### src/rtl/cpu_sequencer_if.sv
// Control interface between the microcode sequencer and the CPU datapath.
// The sequencer is the master: it reads the IR opcode and ALU flags and drives the control word.
interface cpu_sequencer_if;
    logic [3:0]  opcode;
    logic        cf;
    logic        zf;
    logic [14:0] control_signals;
    logic [2:0]  tstate;
    logic        halted;

    modport master (
        input  opcode,
        input  cf,
        input  zf,
        output control_signals,
        output tstate,
        output halted
    );

    modport slave (
        output opcode,
        output cf,
        output zf,
        input  control_signals,
        input  tstate,
        input  halted
    );
endinterface

### src/rtl/cpu_sequencer.sv
// Microcode sequencer for the 8-bit bus CPU: steps T0..T4 and decodes opcode and flags
// into the 15-bit control word {Cp,Ep,Lp,nLma,nLmd,nCE,nLr,nLi,nEi,nLa,Ea,sub,Eu,nLb,nLo}.
module cpu_sequencer (
    input  logic             clk,
    input  logic             rst_n,
    cpu_sequencer_if.master  bus
);

    localparam int CP   = 14;
    localparam int EP   = 13;
    localparam int LP   = 12;
    localparam int NLMA = 11;
    localparam int NLMD = 10;
    localparam int NCE  = 9;
    localparam int NLR  = 8;
    localparam int NLI  = 7;
    localparam int NEI  = 6;
    localparam int NLA  = 5;
    localparam int EA   = 4;
    localparam int SUB  = 3;
    localparam int EU   = 2;
    localparam int NLB  = 1;
    localparam int NLO  = 0;

    localparam logic [14:0] IDLE_WORD = 15'h0FE3;

    localparam logic [3:0] OP_LDA = 4'h0;
    localparam logic [3:0] OP_ADD = 4'h1;
    localparam logic [3:0] OP_SUB = 4'h2;
    localparam logic [3:0] OP_STA = 4'h3;
    localparam logic [3:0] OP_LDI = 4'h4;
    localparam logic [3:0] OP_JMP = 4'h5;
    localparam logic [3:0] OP_JC  = 4'h6;
    localparam logic [3:0] OP_JZ  = 4'h7;
    localparam logic [3:0] OP_OUT = 4'hE;
    localparam logic [3:0] OP_HLT = 4'hF;

    typedef enum logic [2:0] {
        T0 = 3'd0,
        T1 = 3'd1,
        T2 = 3'd2,
        T3 = 3'd3,
        T4 = 3'd4
    } tstate_t;

    tstate_t     state;
    logic        halted_q;
    logic [14:0] word;

    // Final T-state of each instruction; everything not using memory or the ALU ends in T2.
    function automatic tstate_t last_state(input logic [3:0] op);
        case (op)
            OP_LDA:                 last_state = T3;
            OP_ADD, OP_SUB, OP_STA: last_state = T4;
            default:                last_state = T2;
        endcase
    endfunction

    always_ff @(posedge clk or negedge rst_n) begin
        if (!rst_n) begin
            state    <= T0;
            halted_q <= 1'b0;
        end else if (halted_q) begin
            state <= T0;
        end else begin
            case (state)
                T0: state <= T1;
                T1: state <= T2;
                T2: begin
                    if (bus.opcode == OP_HLT) begin
                        halted_q <= 1'b1;
                        state    <= T0;
                    end else if (last_state(bus.opcode) == T2) begin
                        state <= T0;
                    end else begin
                        state <= T3;
                    end
                end
                T3:      state <= (last_state(bus.opcode) == T3) ? T0 : T4;
                T4:      state <= T0;
                default: state <= T0;
            endcase
        end
    end

    // Gating on rst_n makes the word go idle the instant reset asserts, not at the next edge.
    always_comb begin
        word = IDLE_WORD;
        if (rst_n && !halted_q) begin
            case (state)
                T0: begin
                    word[EP]   = 1'b1;
                    word[NLMA] = 1'b0;
                end
                T1: begin
                    word[NCE] = 1'b0;
                    word[NLI] = 1'b0;
                    word[CP]  = 1'b1;
                end
                T2: begin
                    case (bus.opcode)
                        OP_LDA, OP_ADD, OP_SUB, OP_STA: begin
                            word[NEI]  = 1'b0;
                            word[NLMA] = 1'b0;
                        end
                        OP_LDI: begin
                            word[NEI] = 1'b0;
                            word[NLA] = 1'b0;
                        end
                        OP_JMP: begin
                            word[NEI] = 1'b0;
                            word[LP]  = 1'b1;
                        end
                        OP_JC: begin
                            if (bus.cf) begin
                                word[NEI] = 1'b0;
                                word[LP]  = 1'b1;
                            end
                        end
                        OP_JZ: begin
                            if (bus.zf) begin
                                word[NEI] = 1'b0;
                                word[LP]  = 1'b1;
                            end
                        end
                        OP_OUT: begin
                            word[EA]  = 1'b1;
                            word[NLO] = 1'b0;
                        end
                        default: ;
                    endcase
                end
                T3: begin
                    case (bus.opcode)
                        OP_LDA: begin
                            word[NCE] = 1'b0;
                            word[NLA] = 1'b0;
                        end
                        OP_ADD, OP_SUB: begin
                            word[NCE] = 1'b0;
                            word[NLB] = 1'b0;
                            word[SUB] = (bus.opcode == OP_SUB);
                        end
                        OP_STA: begin
                            word[EA]   = 1'b1;
                            word[NLMD] = 1'b0;
                        end
                        default: ;
                    endcase
                end
                T4: begin
                    case (bus.opcode)
                        OP_ADD, OP_SUB: begin
                            word[EU]  = 1'b1;
                            word[NLA] = 1'b0;
                            word[SUB] = (bus.opcode == OP_SUB);
                        end
                        OP_STA: word[NLR] = 1'b0;
                        default: ;
                    endcase
                end
                default: ;
            endcase
        end
    end

    assign bus.control_signals = word;
    assign bus.tstate          = state;
    assign bus.halted          = halted_q;

endmodule

### src/flat_wrapper.sv
// flat-port wrapper written by rule: the top's interface ports become plain ports
module cpu_sequencer_flat 
  (clk, rst_n, bus_opcode, bus_cf, bus_zf, bus_control_signals, bus_tstate, bus_halted);
  cpu_sequencer_if bus_i ();
  input  logic clk;
  input  logic rst_n;
  input wire logic [$bits(bus_i.opcode)-1:0] bus_opcode;
  input wire logic [$bits(bus_i.cf)-1:0] bus_cf;
  input wire logic [$bits(bus_i.zf)-1:0] bus_zf;
  output wire logic [$bits(bus_i.control_signals)-1:0] bus_control_signals;
  output wire logic [$bits(bus_i.tstate)-1:0] bus_tstate;
  output wire logic [$bits(bus_i.halted)-1:0] bus_halted;
  assign bus_i.opcode = bus_opcode;
  assign bus_i.cf = bus_cf;
  assign bus_i.zf = bus_zf;
  assign bus_control_signals = bus_i.control_signals;
  assign bus_tstate = bus_i.tstate;
  assign bus_halted = bus_i.halted;
  cpu_sequencer u_core (.clk(clk), .rst_n(rst_n), .bus(bus_i));
endmodule
### config.mk
export PLATFORM = asap7
export DESIGN_NAME = cpu_sequencer_flat
export DESIGN_NICKNAME = d
export VERILOG_FILES = /design/src/rtl/cpu_sequencer_if.sv /design/src/rtl/cpu_sequencer.sv /design/src/flat_wrapper.sv
export SDC_FILE = /design/constraint.sdc
export NUM_CORES = 1
export LEC_CHECK = 0
export ABC_AREA = 1
export BUFFER_PORTS_ARGS = -buffer_cell BUFx3_ASAP7_75t_R
export CORE_UTILIZATION = 49
export CORNER = BC
export DETAILED_ROUTE_END_ITERATION = 6
export MAX_ROUTING_LAYER = M5
export PLACE_DENSITY_LB_ADDON = 0.25
export SYNTH_ARGS = -nofsm -noshare
export SYNTH_HDL_FRONTEND = slang
export SYNTH_SLANG_ARGS = --single-unit
### constraint.sdc
# times in ps, capacitances in fF
create_clock -name clk -period 166 [get_ports clk]
set_input_delay 33.2 -clock clk [delete_from_list [all_inputs] [get_ports clk]]
set_output_delay 33.2 -clock clk [all_outputs]
set_load 3 [all_outputs]
---- Word level (Yosys, flattened, before mapping) ----
Cells that the tools add are included.
storage, ports and cells
  bits in registers ....................... 4
cells by class
  muxes and demuxes ....................... 47
  equal/unequal tests ..................... 15
  reductions and logical operators ........ 9
operators with widths
  operator            number
  $mux 1              27
  $mux 3              8
  $eq 4x3->1 const B  4
  $mux 15             1
  $eq 3x2->1 const B  4
  $pmux 3 s4          1
  $pmux 1 s3          3
  $eq 4x2->1 const B  2
  $eq 4x4->1 const B  2
  $pmux 1 s2          4
  $pmux 3 s2          1
  $reduce_or 3->1     2
  $reduce_or 6->1     1
  $eq 4x1->1 const B  1
  $logic_not 4->1     1
  $mux 2              2
  $reduce_or 4->1     1
  $eq 3x1->1 const B  1
  $eq 3x3->1 const B  1
  $logic_not 3->1     1
  $reduce_or 2->1     1
  $logic_and 1x1->1   1
  $logic_not 1->1     1

---- Logic depth before layout (Yosys ltp) ----
Gate-level depths: netlist of the first run.
  depth after elaboration ................. 11
  depth in mapped cells ................... 6

---- Least setup slack after synthesis of the first run ----
Ideal clock, no wire load.
  kind .................................... flip-flop to output port
  start ................................... register u_core.state[2], in the netlist u_core.bus.tstate[2]
  end ..................................... output port bus_control_signals[4]
  stages on the path, launching flop included .. 7
  path buffers ............................ 0
  data arrival time ....................... 134.8 ps
  data required time ...................... 132.8 ps
  setup slack ............................. -2.0 ps
  path through ............................ DFFASRHQNx1 INVx5 NOR2x2 NAND2x2 INVx2 NAND3x2 NAND2x2
between the ends
  longest elaborated chain between the ends .. 3
  elaborated cells between the ends (all ways) .. 4
  classes of those cells .................. eq/ne: 2; mux: 2
ends and longest elaborated chain
  what                    line                 source
  from (decl)             cpu_sequencer.sv:46  tstate_t state;
  from (signal assigned)  cpu_sequencer.sv:79  T3: state <= (last_state(bus.opcode) == T3) ? T0 : T4;
  $eq 3x2->1              cpu_sequencer.sv:90  case (state)
  $pmux 1 s2 *            cpu_sequencer.sv:90
  $mux 15 *               cpu_sequencer.sv:89  if (rst_n && !halted_q) begin
  to (decl)               flat_wrapper.sv:10   output wire logic [$bits(bus_i.control_signals)-1:0] bus_control_signals;
Every way passes the cells marked *; elsewhere a longest branch is shown, timed or not.

---- Worst setup path after layout of the first run ----
  start ................................... register u_core.state[2], in the netlist u_core.bus.tstate[2]
  end ..................................... output port bus_control_signals[6]
between the ends
  longest elaborated chain between the ends .. 3
ends and longest elaborated chain
  what        line
  $eq 3x2->1  cpu_sequencer.sv:90
  $mux 1      cpu_sequencer.sv:90
  $mux 15     cpu_sequencer.sv:89
No other way between the ends.

==> results of run 1 <==
## final cells by class
type / instances / area share
Clock buffer: 3 / 0.01518
Inverter: 17 / 0.06478
Timing Repair Buffer: 40 / 0.2753
Tap cell: 30 / 0.06073
Tie cell: 4 / 0.01215
Sequential cell: 4 / 0.1053
Multi-Input combinational cell: 56 / 0.4666
## routing by layer
metal,vias to the layer above,wire [um],share of wire,track usage
M3,38,101,0.52,0.1324
M6,0,0,0,-
M7,-,0,0,-
M1,331,-,-,-
M4,10,11,0.056,0.02474
M2,396,73,0.37,0.1276
M5,0,9,0.046,0.02107
## power by group
group | switching (W) | leakage (nW) | total (W) | internal (W)
Sequential | 0.0000108 | 0.437 | 0.0000626 | 0.0000519
Clock | 0.0000146 | 0.130 | 0.0000384 | 0.0000238
Combinational | 0.000178 | 9.82 | 0.000343 | 0.000166
## worst max path at each step
stage                             endpoint  cells past startpoint                      startpoint
floorplan           bus_control_signals[4]                      6  u_core.bus.tstate[2]$_DFF_PN0_
global placement    bus_control_signals[6]                      5  u_core.bus.tstate[2]$_DFF_PN0_
finish              bus_control_signals[6]                      5  u_core.bus.tstate[2]$_DFF_PN0_
global route        bus_control_signals[4]                      7  u_core.bus.tstate[2]$_DFF_PN0_
CTS                 bus_control_signals[4]                      6  u_core.bus.tstate[2]$_DFF_PN0_
detailed placement  bus_control_signals[6]                      5  u_core.bus.tstate[2]$_DFF_PN0_
## cell families (layout without fill, tap and decap cells)
| group | count (synthesis) | count (layout) | share of synthesized area |
|---|---|---|---|
| flops | 4 | 4 | 0.1688 |
| compound gates | 9 | 9 | 0.1153 |
| other cells | 1 | 4 | 0.004870 |
| buf+inv | 18 | 60 | 0.1185 |
| simple gates | 47 | 47 | 0.5925 |
## timing repair
action / in CTS / in global routing
gates resized for setup: 9 / 1
hold endpoints to repair: 0 / 0
setup buffers: 3 / 0
pin swaps: 13 / 1
endpoints found under the setup margin: 15 / 15
## layout by cell type (no fill, tap or decap)
master,netlist,final
OA21x2,1,1
OA211x2,1,1
AND4x2,1,1
AO21x1,2,2
INVx3,1,1
BUFx6f,1,8
DFFASRHQNx1,4,4
OR3x2,1,1
OR4x1,1,1
AOI21x1,2,2
NAND3x1,4,3
NOR3x1,1,1
INVx5,2,2
NAND2x2,4,4
TIEHIx1,1,4
BUFx3,0,32
OAI21x1,2,2
NOR2x2,5,5
AND3x1,7,5
NAND2x1,8,8
NAND3x2,1,2
AOI211x1,1,1
BUFx2,0,3
INVx1,12,11
AND2x4,1,1
AND2x2,3,3
AND3x4,0,2
NOR2x1,10,10
INVx2,2,3
## worst max-delay path: cells and delay by family, from the launching register on
family	cells	cell delay, ps
buffers and inverters	2	36
flip-flops	1	54
AND/OR/NAND/NOR	3	49
## registers in the layout, summed over array words and instances (netlist names)
signal	cells
u_core.bus.tstate	3
u_core.bus.halted	1
## metrics by stage
stage / utilization / std cells / TNS, ps / total power (W)
after global routing: 0.8444 / 154 / -397.9 / 0.0004573
after global placement: 0.7803 / 148 / -9.562 / 0.0003711
final: 0.8444 / 154 / -344.0 / 0.0004444
after detailed placement: 0.7803 / 148 / -18.02 / 0.0003737
after floorplan: - / 82 / -1.974 / 0.0002626
after CTS: 0.8368 / 154 / -331.7 / 0.0004424
==> impl_metrics.tcl, run 1 <==
set metrics [dict create \
    cts.reportedPaths.clkPinSlew_ps 7 \
    yosysSeqAreaShare 0.1688 \
    insertedDiodeCount 0 \
    drtAntennaViolNets 0 \
    fin_crit_ps 198.1 \
    ys_types 26 \
    worstPathArrival_ps 165 \
    multi_input_area_um2 6.721 \
    cp.required_ps 133 \
    drc 0 \
    r2r-end "u_core.bus.tstate[2]$_DFF_PN0_" \
    first_iter_violations 21 \
    crit_path_end_kind "output pin" \
    regArea_um2 1.516 \
    rsz0062_at_grt "true" \
    placement.cell_area_um2 13.31 \
    rr_worst_depth 6 \
    die_x_um 6.281 \
    max_cap_violations 0 \
    worstSetupPathType "reg -> out" \
    netlist.area_leader.share 0.1688 \
    finalHoldViolCount 0 \
    syn_area_um2 8.981 \
    fin_hold_ws_ps 11.94 \
    finalWorstSetupSlack_ps -32.10 \
    grt_max_degree 8 \
    slowest_stage "DFFASRHQNx1" \
    fillers 86 \
    ioPinCount 27 \
    syn2layout_area_growth_pct 60.39 \
    cts_hold_buf 0 \
    io_buffers 26 \
    hp-class "in -> async" \
    ys_top_cells_by_count "INVx1 (12), NOR2x1 (10), NAND2x1 (8)" \
    drive_above_1_share 0.5645 \
    dieHeight_um 6.281 \
    outcome "finished, violations left" \
    cp_slowest_stage_delay_ps 54 \
    vias 775 \
    cts.sinks 4 \
    grt_pass1_vias 833 \
    numCtsBuffers 3 \
    first_pass_iters 3 \
    h-tree-depth 1 \
    synth_largest_area_cell "DFFASRHQNx1" \
    power.density_nw_per_um2 30850 \
    rr_startpoint "u_core.bus.tstate[2]$_DFF_PN0_" \
    achievable-frequency_mhz 5048 \
    synthFlopType "DFFASRHQNx1" \
    ys_ff_latch 4 \
    clk_latency_ps 25 \
    synth_area_leaders "DFFASRHQNx1 (17%), NOR2x1 (9.7%), NOR2x2 (8.1%)" \
    finish.instance_area_um2 14.41 \
    fin_crit_sh 1.193 \
    cpMostUsedCell "BUFx3" \
    r2r_slack_ps 26 \
    avgSynthCellArea_um2 0.1137 \
    initial_core_util 0.5265 \
    wl_per_cell_um 1.266 \
    violations "setup timing" \
    yosysWarnings 1 \
    synthCells 79 \
    startpoint_type "flop" \
    worst_pin_slew_ps 40.76 \
    grt_pass1_wl_um 332 \
    path_cells "BUFx3 -> AND3x4 -> AND3x1 -> NAND2x1 -> BUFx3" \
    dieArea_um2 39.45 \
    cts_buffer_depth 2 \
    finalMaxSlewViolations 0 \
    irDropWorstVdd_mv 16.12 \
    cts_tree "done" \
    p_leak_nw 10.39 \
    cts_root_buffer "BUFx2" \
    hpwl_um 169.6 \
    synth_most_common_cell "INVx1" \
    finalClockSkew_ps 0.7115 \
    routed_wl_um 195 \
    preCtsSetupSlack_ps -8.442 \
    timing.slew.headroom 0.8726 \
    coreArea_um2 17.06 \
    track_usage 0.08189 \
    finalNetCount 134 \
    gp_congestion 0.5387 \
    path_max_fanout 3 \
    async_reset_ff_frac 1.000 \
    setup_violations 15 \
    viasPerCell 5.032 \
    overflow 0 \
    rows 15 \
]
(Power assumes the default switching activity.)
==> inputs of run 2 (changes only) <==
==> constraint.sdc (replaced) <==
# times in ps, capacitances in fF
create_clock -name clk -period 166 [get_ports clk]
set_input_delay 16.6 -clock clk [delete_from_list [all_inputs] [get_ports clk]]
set_output_delay 16.6 -clock clk [all_outputs]
set_load 3 [all_outputs]
==> run 2 against run 1 <==
Net effect:
- the flow still finishes with violations (setup timing)
- critical path depth stayed put
- setup slack better by 16 ps
- final area is 8.7% lower
- sequential power is 12% higher
- flip-flop and latch count did not move
- register-to-register slack hardly changed
- combinational power fell by 17%
- sequential share of layout area is 1.0 points higher
- global-route usage shrank 0.41 points
==> impl_metrics.tcl, run 2 (same netlist as run 1, synthesis figures left out) <==
set metrics [dict create \
    outcome "finished, violations left" \
    violations "setup timing" \
    overflow 0 \
    largest_reg_flops 3 \
    insertedDiodeCount 0 \
    final_cell_mix "BUFx3 (30), INVx1 (12), NOR2x1 (10)" \
    rr_worst_depth 5 \
    numCtsBuffers 3 \
    timing.slew.headroom 0.8430 \
    track_usage 0.07775 \
    worst_pin_slew_ps 50.24 \
    finalPower_w 0.0003949 \
    grt_pass1_vias 769 \
    dieHeight_um 6.281 \
    ioPinCount 27 \
    achievable-frequency_mhz 5483 \
    rows 15 \
    irDropWorstVdd_mv 10.63 \
    coreArea_um2 17.06 \
    cp.required_ps 149 \
    path_max_fanout 7 \
    cpMostUsedCell "NAND2x2" \
    grt_pass1_wl_um 316 \
    routed_wl_um 188 \
    drc 0 \
    setup_violations 13 \
    p_leak_nw 9.094 \
    fin_crit_ps 182.4 \
    vias 777 \
    path_cells "BUFx3 -> NAND2x2 -> OR3x2 -> NAND2x2 -> BUFx6f" \
    grt_max_degree 10 \
    io_buffers 26 \
    drtAntennaViolNets 0 \
    cts_buffer_depth 2 \
    slowest_stage "DFFASRHQNx1" \
    worstPathArrival_ps 166 \
    cts.sinks 4 \
    first_pass_iters 2 \
    hpwl_um 157.3 \
    crit_path_end_kind "output pin" \
    h-tree-depth 1 \
    m2_length_um 71 \
    syn2layout_area_growth_pct 46.43 \
    initial_core_util 0.5265 \
    dieArea_um2 39.45 \
    fin_crit_sh 1.099 \
    finalMaxSlewViolations 0 \
    wl_per_cell_um 1.270 \
    viasPerCell 5.250 \
    max_cap_violations 0 \
    cp_slowest_stage_delay_ps 59 \
    first_iter_violations 15 \
    layout_commonest_cell "BUFx3" \
    cts_root_buffer "BUFx2" \
    cts.reportedPaths.clkPinSlew_ps 8 \
    finalHoldViolCount 0 \
    fin_cells 148 \
    die_x_um 6.281 \
    hp-class "in -> async" \
    power.density_nw_per_um2 30030 \
    wl_m3_um 91 \
    finalNetCount 128 \
    drive_above_1_share 0.5254 \
    topRoutingLayerUsed "M5" \
    wl_m4_um 17 \
    dp.cells 141 \
    clk_latency_ps 26 \
    finalClockSkew_ps 0.9626 \
    finalWorstSetupSlack_ps -16.40 \
    preCtsSetupSlack_ps 10.75 \
    fin_hold_ws_ps 9.221 \
    cts_tree "done" \
    rsz0062_at_grt "true" \
    gp_congestion 0.5252 \
    startpoint_type "flop" \
    worstSetupPathType "reg -> out" \
]
==> run 2: report_power, final <==
group	switching, W	total, W	leakage, nW	internal [W]
combinational	0.000155	0.000285	8.53	0.000130
clock	0.0000162	0.0000400	0.130	0.0000238
sequential	0.0000184	0.0000703	0.437	0.0000519
==> run 2: per-layer routing <==
layer | up-vias | track usage
M7 | - | -
M6 | 0 | -
M5 | 0 | 0.02424
M4 | 13 | 0.01443
M3 | 56 | 0.1182
M2 | 387 | 0.1347
M1 | 321 | -
==> run 2: cell type report <==
type | count | area (um2)
Clock buffer | 3 | 0.2187
Fill cell | 91 | 3.907
Inverter | 17 | 0.9185
Multi-Input combinational cell | 56 | 6.386
Sequential cell | 4 | 1.516
Tap cell | 30 | 0.8748
Tie cell | 4 | 0.1750
Timing Repair Buffer | 34 | 3.062
==> run 2: worst paths after layout <==
check,startpoint,endpoint,slack [ps]
min reg2reg,u_core.bus.halted$_DFF_PN0_,u_core.bus.tstate[1]$_DFF_PN0_,56
min in group clk,bus_opcode[3],u_core.bus.halted$_DFF_PN0_,23
max,u_core.bus.tstate[0]$_DFF_PN0_,bus_control_signals[4],-16
max in group asynchronous,rst_n,u_core.bus.halted$_DFF_PN0_,145
min,rst_n,u_core.bus.tstate[1]$_DFF_PN0_,9
max reg2reg,u_core.bus.tstate[0]$_DFF_PN0_,u_core.bus.tstate[2]$_DFF_PN0_,25
==> run 2: what timing repair did <==
item | 4_1_cts | 5_1_grt
resized for setup | 3 | 0
pin swaps | 6 | 3
hold buffers | 2 | 0
hold endpoints to repair | 4 | 0
setup endpoints to repair | 13 | 13
setup buffers | 1 | 1
==> run 2: worst max-delay path: cells and delay by family, from the launching register on <==
| family | cells | cell delay (ps) |
|---|---|---|
| AND/OR/NAND/NOR | 3 | 45 |
| flip-flops | 1 | 59 |
| buffers and inverters | 2 | 34 |
==> run 2: per-stage QoR <==
| step | cell area [um2] | TNS [ps] | utilization |
|---|---|---|---|
| 6_report | 13.15 | -113.8 | 0.7709 |
| 5_1_grt | 13.15 | -177.4 | 0.7709 |
| 4_1_cts | 13.06 | -105.1 | 0.7658 |
| 3_5_place_dp | 12.52 | 0 | 0.7342 |
| 3_3_place_gp | 12.52 | 0 | 0.7342 |
| 2_1_floorplan | 9.113 | 0 | - |
